==> config.mk <==
export PLATFORM = ihp-sg13g2
export DESIGN_NAME = bcd_converter_seq
export DESIGN_NICKNAME = d
export VERILOG_FILES = /design/src/rtl/bcd_pkg.sv /design/src/rtl/bcd_digit_adj.sv /design/src/rtl/bcd_converter_seq.sv
export SDC_FILE = /design/constraint.sdc
export NUM_CORES = 1
export LEC_CHECK = 0
export ABC_CLOCK_PERIOD_IN_PS = 1700
export BUFFER_PORTS_ARGS = -buffer_cell sg13g2_buf_2
export CAP_MARGIN = 30
export CELL_PAD_IN_SITES_DETAIL_PLACEMENT = 1
export CELL_PAD_IN_SITES_GLOBAL_PLACEMENT = 2
export CORE_AREA = 30 30 139 142
export DETAILED_ROUTE_END_ITERATION = 6
export DIE_AREA = 0 0 169 172
export HOLD_SLACK_MARGIN = 0.15
export PLACE_DENSITY = 0.86
export RECOVER_POWER = 50
export SLEW_MARGIN = 10
export SYNTH_ARGS = -nofsm -noshare
export SYNTH_HDL_FRONTEND = slang
export SYNTH_SLANG_ARGS = --single-unit
export TNS_END_PERCENT = 100
==> constraint.sdc <==
create_clock -name clk -period 1.7 [get_ports clk]
set_input_delay 0.17 -clock clk [delete_from_list [all_inputs] [get_ports clk]]
set_output_delay 0.17 -clock clk [all_outputs]
set_load 0.05 [all_outputs]
==> src/rtl/bcd_pkg.sv <==
// +----------------------------------------------------------------------------+
// | Module   : bcd_pkg                                                         |
// | Purpose  : Shared types and constants for the sequential BCD converter.    |
// | Revision : 1.0  initial release                                            |
// +----------------------------------------------------------------------------+
`default_nettype none

package bcd_pkg;

  localparam int         BCD_DIGIT_W = 4;
  localparam logic [3:0] ADD3_THRESH = 4'd5;

  typedef enum logic [0:0] {
    IDLE  = 1'b0,
    SHIFT = 1'b1
  } bcd_state_t;

  typedef logic [BCD_DIGIT_W-1:0] bcd_digit_t;

endpackage

`default_nettype wire

==> src/rtl/bcd_digit_adj.sv <==
// +----------------------------------------------------------------------------+
// | Module   : bcd_digit_adj                                                   |
// | Purpose  : Double-dabble correction cell: add 3 to a digit of 5 or more.   |
// | Revision : 1.0  initial release                                            |
// +----------------------------------------------------------------------------+
`default_nettype none

module bcd_digit_adj
  import bcd_pkg::*;
(
  input  bcd_digit_t raw,
  output bcd_digit_t adj
);

  // Input digit never exceeds 9, so the sum always fits in 4 bits.
  assign adj = (raw >= ADD3_THRESH) ? bcd_digit_t'(raw + 4'd3) : raw;

endmodule

`default_nettype wire

==> src/rtl/bcd_converter_seq.sv <==
// +----------------------------------------------------------------------------+
// | Module   : bcd_converter_seq                                               |
// | Purpose  : Iterative binary-to-BCD converter, one input bit per clock.     |
// |            Define BCD_BLANK_EN to add the leading-zero blank output.       |
// | Revision : 1.0  initial release                                            |
// +----------------------------------------------------------------------------+
`default_nettype none

module bcd_converter_seq
  import bcd_pkg::*;
#(
  parameter int WIDTH  = 11,
  parameter int DIGITS = 4
) (
  input  logic                          clk,
  input  logic                          reset,
  input  logic                          start,
  input  logic [WIDTH-1:0]              bin,
  output logic                          ready,
  output logic                          busy,
  output logic                          valid,
  output logic [BCD_DIGIT_W*DIGITS-1:0] bcd,
  output logic                          overflow
`ifdef BCD_BLANK_EN
  ,
  output logic [DIGITS-1:0]             blank
`endif
);

  localparam int C_CNT_W = $clog2(WIDTH + 1);
  localparam int C_BCD_W = BCD_DIGIT_W * DIGITS;

  bcd_state_t         r_state;
  bcd_state_t         w_next_state;
  logic [WIDTH-1:0]   r_shreg;
  logic [C_BCD_W-1:0] r_acc;
  logic [C_CNT_W-1:0] r_cnt;
  logic               r_ovf;
  logic               r_valid;
  logic [C_BCD_W-1:0] r_bcd;
  logic               r_overflow;
  logic [C_BCD_W-1:0] w_corr;
  logic [C_BCD_W-1:0] w_acc_next;
  logic               w_carry_out;
  logic               w_last;

  genvar gi;
  generate
    for (gi = 0; gi < DIGITS; gi++) begin : g_digit
      bcd_digit_adj u_adj (
        .raw (r_acc[gi*BCD_DIGIT_W +: BCD_DIGIT_W]),
        .adj (w_corr[gi*BCD_DIGIT_W +: BCD_DIGIT_W])
      );
    end
  endgenerate

  // Corrected accumulator shifted left, pulling in the next operand bit.
  assign w_acc_next  = {w_corr[C_BCD_W-2:0], r_shreg[WIDTH-1]};
  assign w_carry_out = w_corr[C_BCD_W-1];
  assign w_last      = (r_cnt == '0);

  always_ff @(posedge clk or posedge reset) begin
    if (reset) begin
      r_state <= IDLE;
    end else begin
      r_state <= w_next_state;
    end
  end

  always_comb begin
    w_next_state = r_state;
    case (r_state)
      IDLE:    if (start)  w_next_state = SHIFT;
      SHIFT:   if (w_last) w_next_state = IDLE;
      default: w_next_state = IDLE;
    endcase
  end

  always_comb begin
    ready = (r_state == IDLE);
    busy  = (r_state != IDLE);
  end

`ifdef BCD_BLANK_EN
  logic [DIGITS-1:0] w_blank;
  logic [DIGITS-1:0] r_blank;

  // A digit blanks only when it and every digit above it are zero; digit 0 always shows.
  generate
    for (gi = 0; gi < DIGITS; gi++) begin : g_blank
      if (gi == 0) begin : g_units
        assign w_blank[gi] = 1'b0;
      end else if (gi == DIGITS - 1) begin : g_top
        assign w_blank[gi] = (w_acc_next[gi*BCD_DIGIT_W +: BCD_DIGIT_W] == '0);
      end else begin : g_mid
        assign w_blank[gi] = (w_acc_next[gi*BCD_DIGIT_W +: BCD_DIGIT_W] == '0) & w_blank[gi+1];
      end
    end
  endgenerate

  always_ff @(posedge clk or posedge reset) begin
    if (reset) begin
      r_blank <= '1;
    end else if (r_state == SHIFT && w_last) begin
      r_blank <= w_blank;
    end
  end

  assign blank = r_blank;
`endif

  always_ff @(posedge clk or posedge reset) begin
    if (reset) begin
      r_shreg    <= '0;
      r_acc      <= '0;
      r_cnt      <= '0;
      r_ovf      <= 1'b0;
      r_valid    <= 1'b0;
      r_bcd      <= '0;
      r_overflow <= 1'b0;
    end else begin
      r_valid <= 1'b0;
      case (r_state)
        IDLE: begin
          if (start) begin
            r_shreg <= bin;
            r_acc   <= '0;
            r_cnt   <= C_CNT_W'(WIDTH - 1);
            r_ovf   <= 1'b0;
          end
        end
        SHIFT: begin
          r_acc   <= w_acc_next;
          r_shreg <= r_shreg << 1;
          r_cnt   <= r_cnt - C_CNT_W'(1);
          r_ovf   <= r_ovf | w_carry_out;
          if (w_last) begin
            r_bcd      <= w_acc_next;
            r_overflow <= r_ovf | w_carry_out;
            r_valid    <= 1'b1;
          end
        end
        default: ;
      endcase
    end
  end

  assign valid    = r_valid;
  assign bcd      = r_bcd;
  assign overflow = r_overflow;

endmodule

`default_nettype wire

==> impl_metrics.csv, run 1 <==
group,metric,value,unit
status,status,"completed",
placed_design,gp_congestion,0.496,
routing,drt_iter0_drc,116,
sta,worst_slew_pin_slew,0.342,ns
worst_hold_path,hold_path_depth,4,
global_route,grt_pass1_vias,2030,
clocking,cts_tree,"done",
logic_synthesis,synthesis.nets,276,
logic_synthesis,ys_types,21,
pwr,power.ir.vdd_worst,7.64,mV
critical_path,r2r_start,"busy",
routing,first_pass_iters,4,
global_route,grt_pass1_wl,13300,um
critical_path,r2r_slack,0.54,ns
cells_and_area,nFillCells,848,
routing,vias,1924,
logic_synthesis,synth-seq-area-share,56.8,%
logic_synthesis,netlist_area,4400,um2
pwr,p_int,2.95,mW
floorplanning,start_util,37.0,%
clocking,cts_setup_buffers,0,
pwr,p_comb_share,30.6,%
global_route,grt_overflow_total,0,
logic_synthesis,synth_seq_cells,51,
clocking,cts_resized,0,
clocking,cts_hold_buf,1,
cells_and_area,area_delta_synth_final,10.6,%
critical_path,worstPathRequired,1.53,ns
pwr,p_seq_share,58.4,%
sta,finalHoldViolCount,0,
floorplanning,die_y,172,um
clocking,clk_path_buf_depth,2,
cells_and_area,antenna_cells,0,
global_route,track_usage,4.07,%
pwr,switching_share,32.3,%
critical_path,r2r_cells,6,
routing,totalWireLength,8440,um
critical_path,worstPathMaxFanout,7,
sta,finalClockSkew,0.00976,ns
sta,grt_setup_unrepaired,"false",
clocking,cts_made_buffers,9,
pwr,p_leak,429,nW
logic_synthesis,syn_inst,262,
cells_and_area,final_nets,331,
critical_path,crit_type,"reg2out",
critical_path,startpoint_type,"flop",
sta,setup_viol,0,
logic_synthesis,synth_warnings,1,
pwr,power_density,897,nW/um2
sta,final_max_slew_viol_count,0,
sta,fin_crit_sh,75.4,%
sta,max_clock_freq,780,MHz
critical_path,arrival,1.11,ns
routing,drt-vias-per-instance,6.01,
sta,setup_tns,0,ns
sta,drv_fanout,0,
floorplanning,die_w,169,um
clocking,clock_sink_count,51,
clocking,cts_htree_levels,3,
clocking,clk_pin_slew,0.05,ns
global_route,antenna_found_initial,0,
critical_path,r2r_end,"r_acc[11]",
floorplanning,core_area,11900,um2
logic_synthesis,avgSynthCellArea,16.8,um2
floorplanning,die_area,29100,um2
sta,timing.hold.ws,0.174,ns
sta,relSlewSlack,86.4,%
pwr,clkPwrFrac,10.9,%
critical_path,critPathLaunch,"busy",
floorplanning,pin_count,34,
worst_hold_path,hp-class,"in2reg",
pwr,p_sw,1.41,mW
routing,ant_nets,0,
floorplanning,tapCellCount,0,
cells_and_area,drive_gt1_share,8.13,%
clocking,clk-insertion-delay-late,0.24,ns
placed_design,dp_hpwl,6420,um
routing,route.detailed.drc,0,
routing,wl_per_cell,26.4,um
global_route,grt_max_degree,9,
floorplanning,num_rows,29,
clocking,cts_root_buf,"buf_4",
run,cap_violations,0,
critical_path,crit_path_end,"ready",
sta,period_needed,1.28,ns
placed_design,port_buffers,33,
critical_path,cp-end-kind,"output pin",
-- how the worst min path moves through the flow --
stage                     startpoint     endpoint  slack [ns]
final                         bin[4]   r_shreg[4]        0.17
after floorplan           r_shreg[9]  r_shreg[10]        0.26
after global routing          bin[2]   r_shreg[2]        0.16
after CTS                     bin[4]   r_shreg[4]        0.17
after global placement        bcd[9]       bcd[9]        0.27
after detailed placement      bcd[3]       bcd[3]        0.28
-- state kept, by name, indices dropped and copies added (netlist names) --
register and cells:
busy 1, r_acc 16, bcd 16, valid 1
overflow 1, r_shreg 11, r_ovf 1, r_cnt 4
-- synthesized netlist by cell type --
master	count	area [um2]
nand3b_1	1	12.7
buf_4	3	43.5
nor3_2	1	16.3
or2_1	3	27.2
buf_1	5	36.3
xnor2_1	4	58.1
nor3_1	6	54.4
a21o_1	5	63.5
buf_8	1	23.6
o21ai_1	44	399
and2_1	11	99.8
buf_2	7	63.5
mux2_1	6	109
nand3_1	8	72.6
nand2b_1	1	9.07
inv_1	13	70.8
nor2_1	16	116
dfrbpq_1	51	2500
a22oi_1	6	65.1
nand2_1	43	312
a21oi_1	27	245
-- critical path, stage by stage, from the launching register on --
cell and delay [ns]:
dfrbpq_1 0.22, buf_1 0.14, inv_1 0.14, buf_1 0.18, buf_2 0.19
-- per-layer routing --
layer   routed length [um]  track usage, %  vias up
Metal1                   -               -     1041
Metal2                4550            10.1      869
Metal3                3830            6.56       14
Metal4                  59               0        0
Metal5                   0               0        -
-- cells by family after synthesis --
family	share of synthesized area, %
xor+xnor	1.32
flops	56.8
buf+inv	5.41
mux	2.48
compound gates	17.6
simple gates	16.4
-- power groups by stage --
| stage | clock (mW) | sequential [mW] | combinational [mW] |
|---|---|---|---|
| finish | 0.476 | 2.55 | 1.34 |
| global route | 0.544 | 2.59 | 1.49 |
| CTS | 0.500 | 2.56 | 1.40 |
| detailed placement | 0 | 2.58 | 1.40 |
| global placement | 0 | 2.57 | 1.36 |
| floorplan | 0 | 2.82 | 0.758 |
-- stage by stage --
stage               setup slack (ns)  utilization, %  area (um2)  power [mW]  cells
CTS                            0.393            41.1        4890        4.46    320
detailed placement             0.571            39.7        4720        3.98    305
global placement               0.637            39.7        4720        3.93    305
finish                         0.418            40.9        4860        4.36    320
global route                   0.302            40.9        4860        4.63    320
floorplan                      0.430               -        4400        3.58    262
-- layout make-up --
cell class                      instances  area [um2]  area share [%]
Clock inverter                          5        27.2           0.560
Timing Repair Buffer                   60         474            9.74
Clock buffer                            9         131            2.69
Inverter                               13        70.8            1.46
Multi-Input combinational cell        182        1660            34.2
Sequential cell                        51        2500            51.4
-- placed cells by master, fill, tap and decap left out, drive strengths merged --
master	netlist	layout
nand3	8	8
a22oi	6	6
dfrbpq	51	51
nor2	16	16
nand2	43	43
inv	13	18
and2	11	11
xnor2	4	4
o21ai	44	44
dlygate4sd3	0	1
a21oi	27	27
or2	3	3
a21o	5	5
nand2b	1	1
buf	16	68
nor3	7	7
nand3b	1	1
mux2	6	6
(Power assumes the default switching activity.)
==> run 2: changes to the inputs <==
--- a/config.mk
+++ b/config.mk
@@ -5,16 +5,17 @@
 export SDC_FILE = /design/constraint.sdc
 export NUM_CORES = 1
 export LEC_CHECK = 0
-export ABC_CLOCK_PERIOD_IN_PS = 1700
+export ABC_AREA = 1
+export ABC_CLOCK_PERIOD_IN_PS = 1300
 export BUFFER_PORTS_ARGS = -buffer_cell sg13g2_buf_2
 export CAP_MARGIN = 30
 export CELL_PAD_IN_SITES_DETAIL_PLACEMENT = 1
 export CELL_PAD_IN_SITES_GLOBAL_PLACEMENT = 2
-export CORE_AREA = 30 30 139 142
+export CORE_AREA = 30 30 137 140
 export DETAILED_ROUTE_END_ITERATION = 6
-export DIE_AREA = 0 0 169 172
+export DIE_AREA = 0 0 167 170
 export HOLD_SLACK_MARGIN = 0.15
-export PLACE_DENSITY = 0.86
+export PLACE_DENSITY = 0.88
 export RECOVER_POWER = 50
 export SLEW_MARGIN = 10
 export SYNTH_ARGS = -nofsm -noshare
==> constraint.sdc (replaced) <==
create_clock -name clk -period 1.3 [get_ports clk]
set_input_delay 0.13 -clock clk [delete_from_list [all_inputs] [get_ports clk]]
set_output_delay 0.13 -clock clk [all_outputs]
set_load 0.05 [all_outputs]
==> run 2 against run 1 <==
Net effect:
- area after synthesis shrank 3.2%
- clock skew shrank 0.0039 ns
- clock power grew 30%
- non-clock buffer count grew 5
- critical endpoint unchanged
- largest cell class unchanged
==> impl_metrics.csv, run 2 <==
group,metric,value,unit
status,status,"completed",
sta,finalClockSkew,0.00584,ns
sta,setup_viol,0,
logic_synthesis,netlist_area,4260,um2
floorplanning,tapCellCount,0,
critical_path,crit_type,"reg2out",
cells_and_area,multiInputGateArea,1460,um2
logic_synthesis,synth_common_cells,"nand2_1 (97), dfrbpq_1 (51), inv_1 (30)",
routing,drt-vias-per-instance,5.49,
logic_synthesis,yosys.area.top_type,"dfrbpq_1",
logic_synthesis,ys_types,15,
critical_path,r2r_cells,5,
logic_synthesis,synthesis.nets,273,
sta,final_max_slew_viol_count,0,
logic_synthesis,ys_top_cells_by_area,"dfrbpq_1 (59%), nand2_1 (17%), o21ai_1 (4.3%)",
sta,setup_tns,0,ns
cells_and_area,stdcell_count,329,
floorplanning,core_area,11700,um2
cells_and_area,area_delta_synth_final,16.2,%
floorplanning,start_util,36.4,%
clocking,clock_sink_count,51,
sta,fin_crit_sh,90.0,%
clocking,clk_path_buf_depth,2,
cells_and_area,final_common_cell,"nand2_1",
logic_synthesis,synth-seq-area-share,58.7,%
clocking,clk-insertion-delay-late,0.24,ns
clocking,cts_htree_levels,3,
global_route,grt_pass1_vias,2024,
sta,finalHoldViolCount,0,
global_route,track_usage,4.05,%
routing,vias,1805,
cells_and_area,fin_util,42.3,%
critical_path,arrival,1.04,ns
floorplanning,die_area,28400,um2
cells_and_area,final_nets,340,
logic_synthesis,synth_warnings,1,
cells_and_area,seqCellArea,2500,um2
cells_and_area,antenna_cells,0,
placed_design,dp_hpwl,6160,um
placed_design,gp_congestion,0.499,
routing,totalWireLength,7940,um
floorplanning,num_rows,29,
routing,drt_iter0_drc,49,
critical_path,startpoint_type,"flop",
logic_synthesis,syn_inst,259,
logic_synthesis,yosysMostFrequentCell,"nand2_1",
run,cap_violations,0,
sta,relSlewSlack,87.1,%
routing,ant_nets,0,
cells_and_area,layout_common_cells,"nand2_1 (97), dfrbpq_1 (51), inv_1 (35)",
critical_path,r2r_slack,0.19,ns
placed_design,port_buffers,33,
pwr,power.ir.vdd_worst,33.2,mV
logic_synthesis,yosys.area.top_type_share,58.7,%
clocking,cts_root_buf,"buf_4",
cells_and_area,stdcell_area,4950,um2
pwr,p_leak,415,nW
critical_path,cp-end-kind,"output pin",
critical_path,worstPathMaxFanout,8,
logic_synthesis,synth_seq_cells,51,
routing,wl_per_cell,24.1,um
sta,grt_setup_unrepaired,"false",
cells_and_area,drive_gt1_share,14.0,%
clocking,clk_pin_slew,0.05,ns
sta,period_needed,1.17,ns
floorplanning,die_w,167,um
logic_synthesis,yosys_most_used_dff,"dfrbpq_1",
global_route,grt_max_degree,9,
routing,route.detailed.drc,0,
floorplanning,pin_count,34,
placed_design,dp.cells,303,
clocking,cts_tree,"done",
global_route,grt_overflow_total,0,
global_route,antenna_found_initial,0,
routing,first_pass_iters,4,
placed_design,placed_cell_area,4620,um2
critical_path,crit_path_end,"ready",
critical_path,worstPathRequired,1.17,ns
critical_path,r2r_end,"bcd[15]",
critical_path,critPathLaunch,"busy",
sta,drv_fanout,0,
global_route,grt_pass1_wl,12800,um
critical_path,r2r_start,"r_cnt[0]",
sta,worst_slew_pin_slew,0.324,ns
logic_synthesis,avgSynthCellArea,16.4,um2
sta,max_clock_freq,855,MHz
pwr,power_density,1250,nW/um2
clocking,cts_made_buffers,9,
cells_and_area,nFillCells,830,
floorplanning,die_y,170,um
worst_hold_path,hp-class,"in2async",
## run 2: through the flow
stage	hold WS, ns	power [mW]	worst slack (ns)
2_1_floorplan	0.229	5.02	0.0698
3_3_place_gp	0.281	5.58	0.228
3_5_place_dp	0.286	5.65	0.175
4_1_cts	0.235	6.31	0.0145
5_1_grt	0.236	6.60	0.0254
6_report	0.224	6.20	0.130
## run 2: routing by layer
layer / GRT usage, % / vias up / wire length, um
Metal1: - / 986 / -
Metal4: 0 / 0 / 38
Metal2: 10.3 / 810 / 4380
Metal5: 0 / - / 0
Metal3: 6.34 / 9 / 3520
## run 2: kinds of logic after synthesis
family	Yosys count	share of synthesized area, %
compound gates	30	6.48
xor+xnor	7	2.39
buf+inv	39	7.03
flops	51	58.7
mux	7	3.20
simple gates	125	22.2
## run 2: how the worst min path moves through the flow
stage,slack [ns],to,cells after the start,startpoint
after floorplan,0.23,r_shreg[0],2,bin[0]
after global placement,0.28,bcd[10],2,bcd[10]
after detailed placement,0.29,bcd[6],2,bcd[6]
after CTS,0.24,bcd[13],2,reset
after global routing,0.24,bcd[13],2,reset
final,0.22,bcd[13],2,reset
## run 2: where the power goes
part           switching (mW)  internal [mW]
Clock                   0.353          0.267
Combinational            1.44          0.774
Sequential              0.235           3.12
Total                    2.03           4.16
## run 2: final cells by class
type	instances	share of cell area, %
Inverter	30	3.30
Sequential cell	51	50.5
Clock buffer	9	2.64
Multi-Input combinational cell	169	29.5
Clock inverter	5	0.550
Timing Repair Buffer	65	13.5
## run 2: what timing repair did
item | 4_1_cts | 5_1_grt
endpoints found under the setup margin | 1 | 1
setup buffers | 0 | 0
resized for setup | 2 | 2
hold buffers | 12 | 0
pin swaps | 0 | 0
endpoints found under the hold margin | 15 | 0
## run 2: critical path: stages (launching register included)
cell      delay, ns
dfrbpq_1       0.19
buf_2          0.12
buf_2          0.14
buf_4          0.13
inv_1          0.06
buf_2          0.15
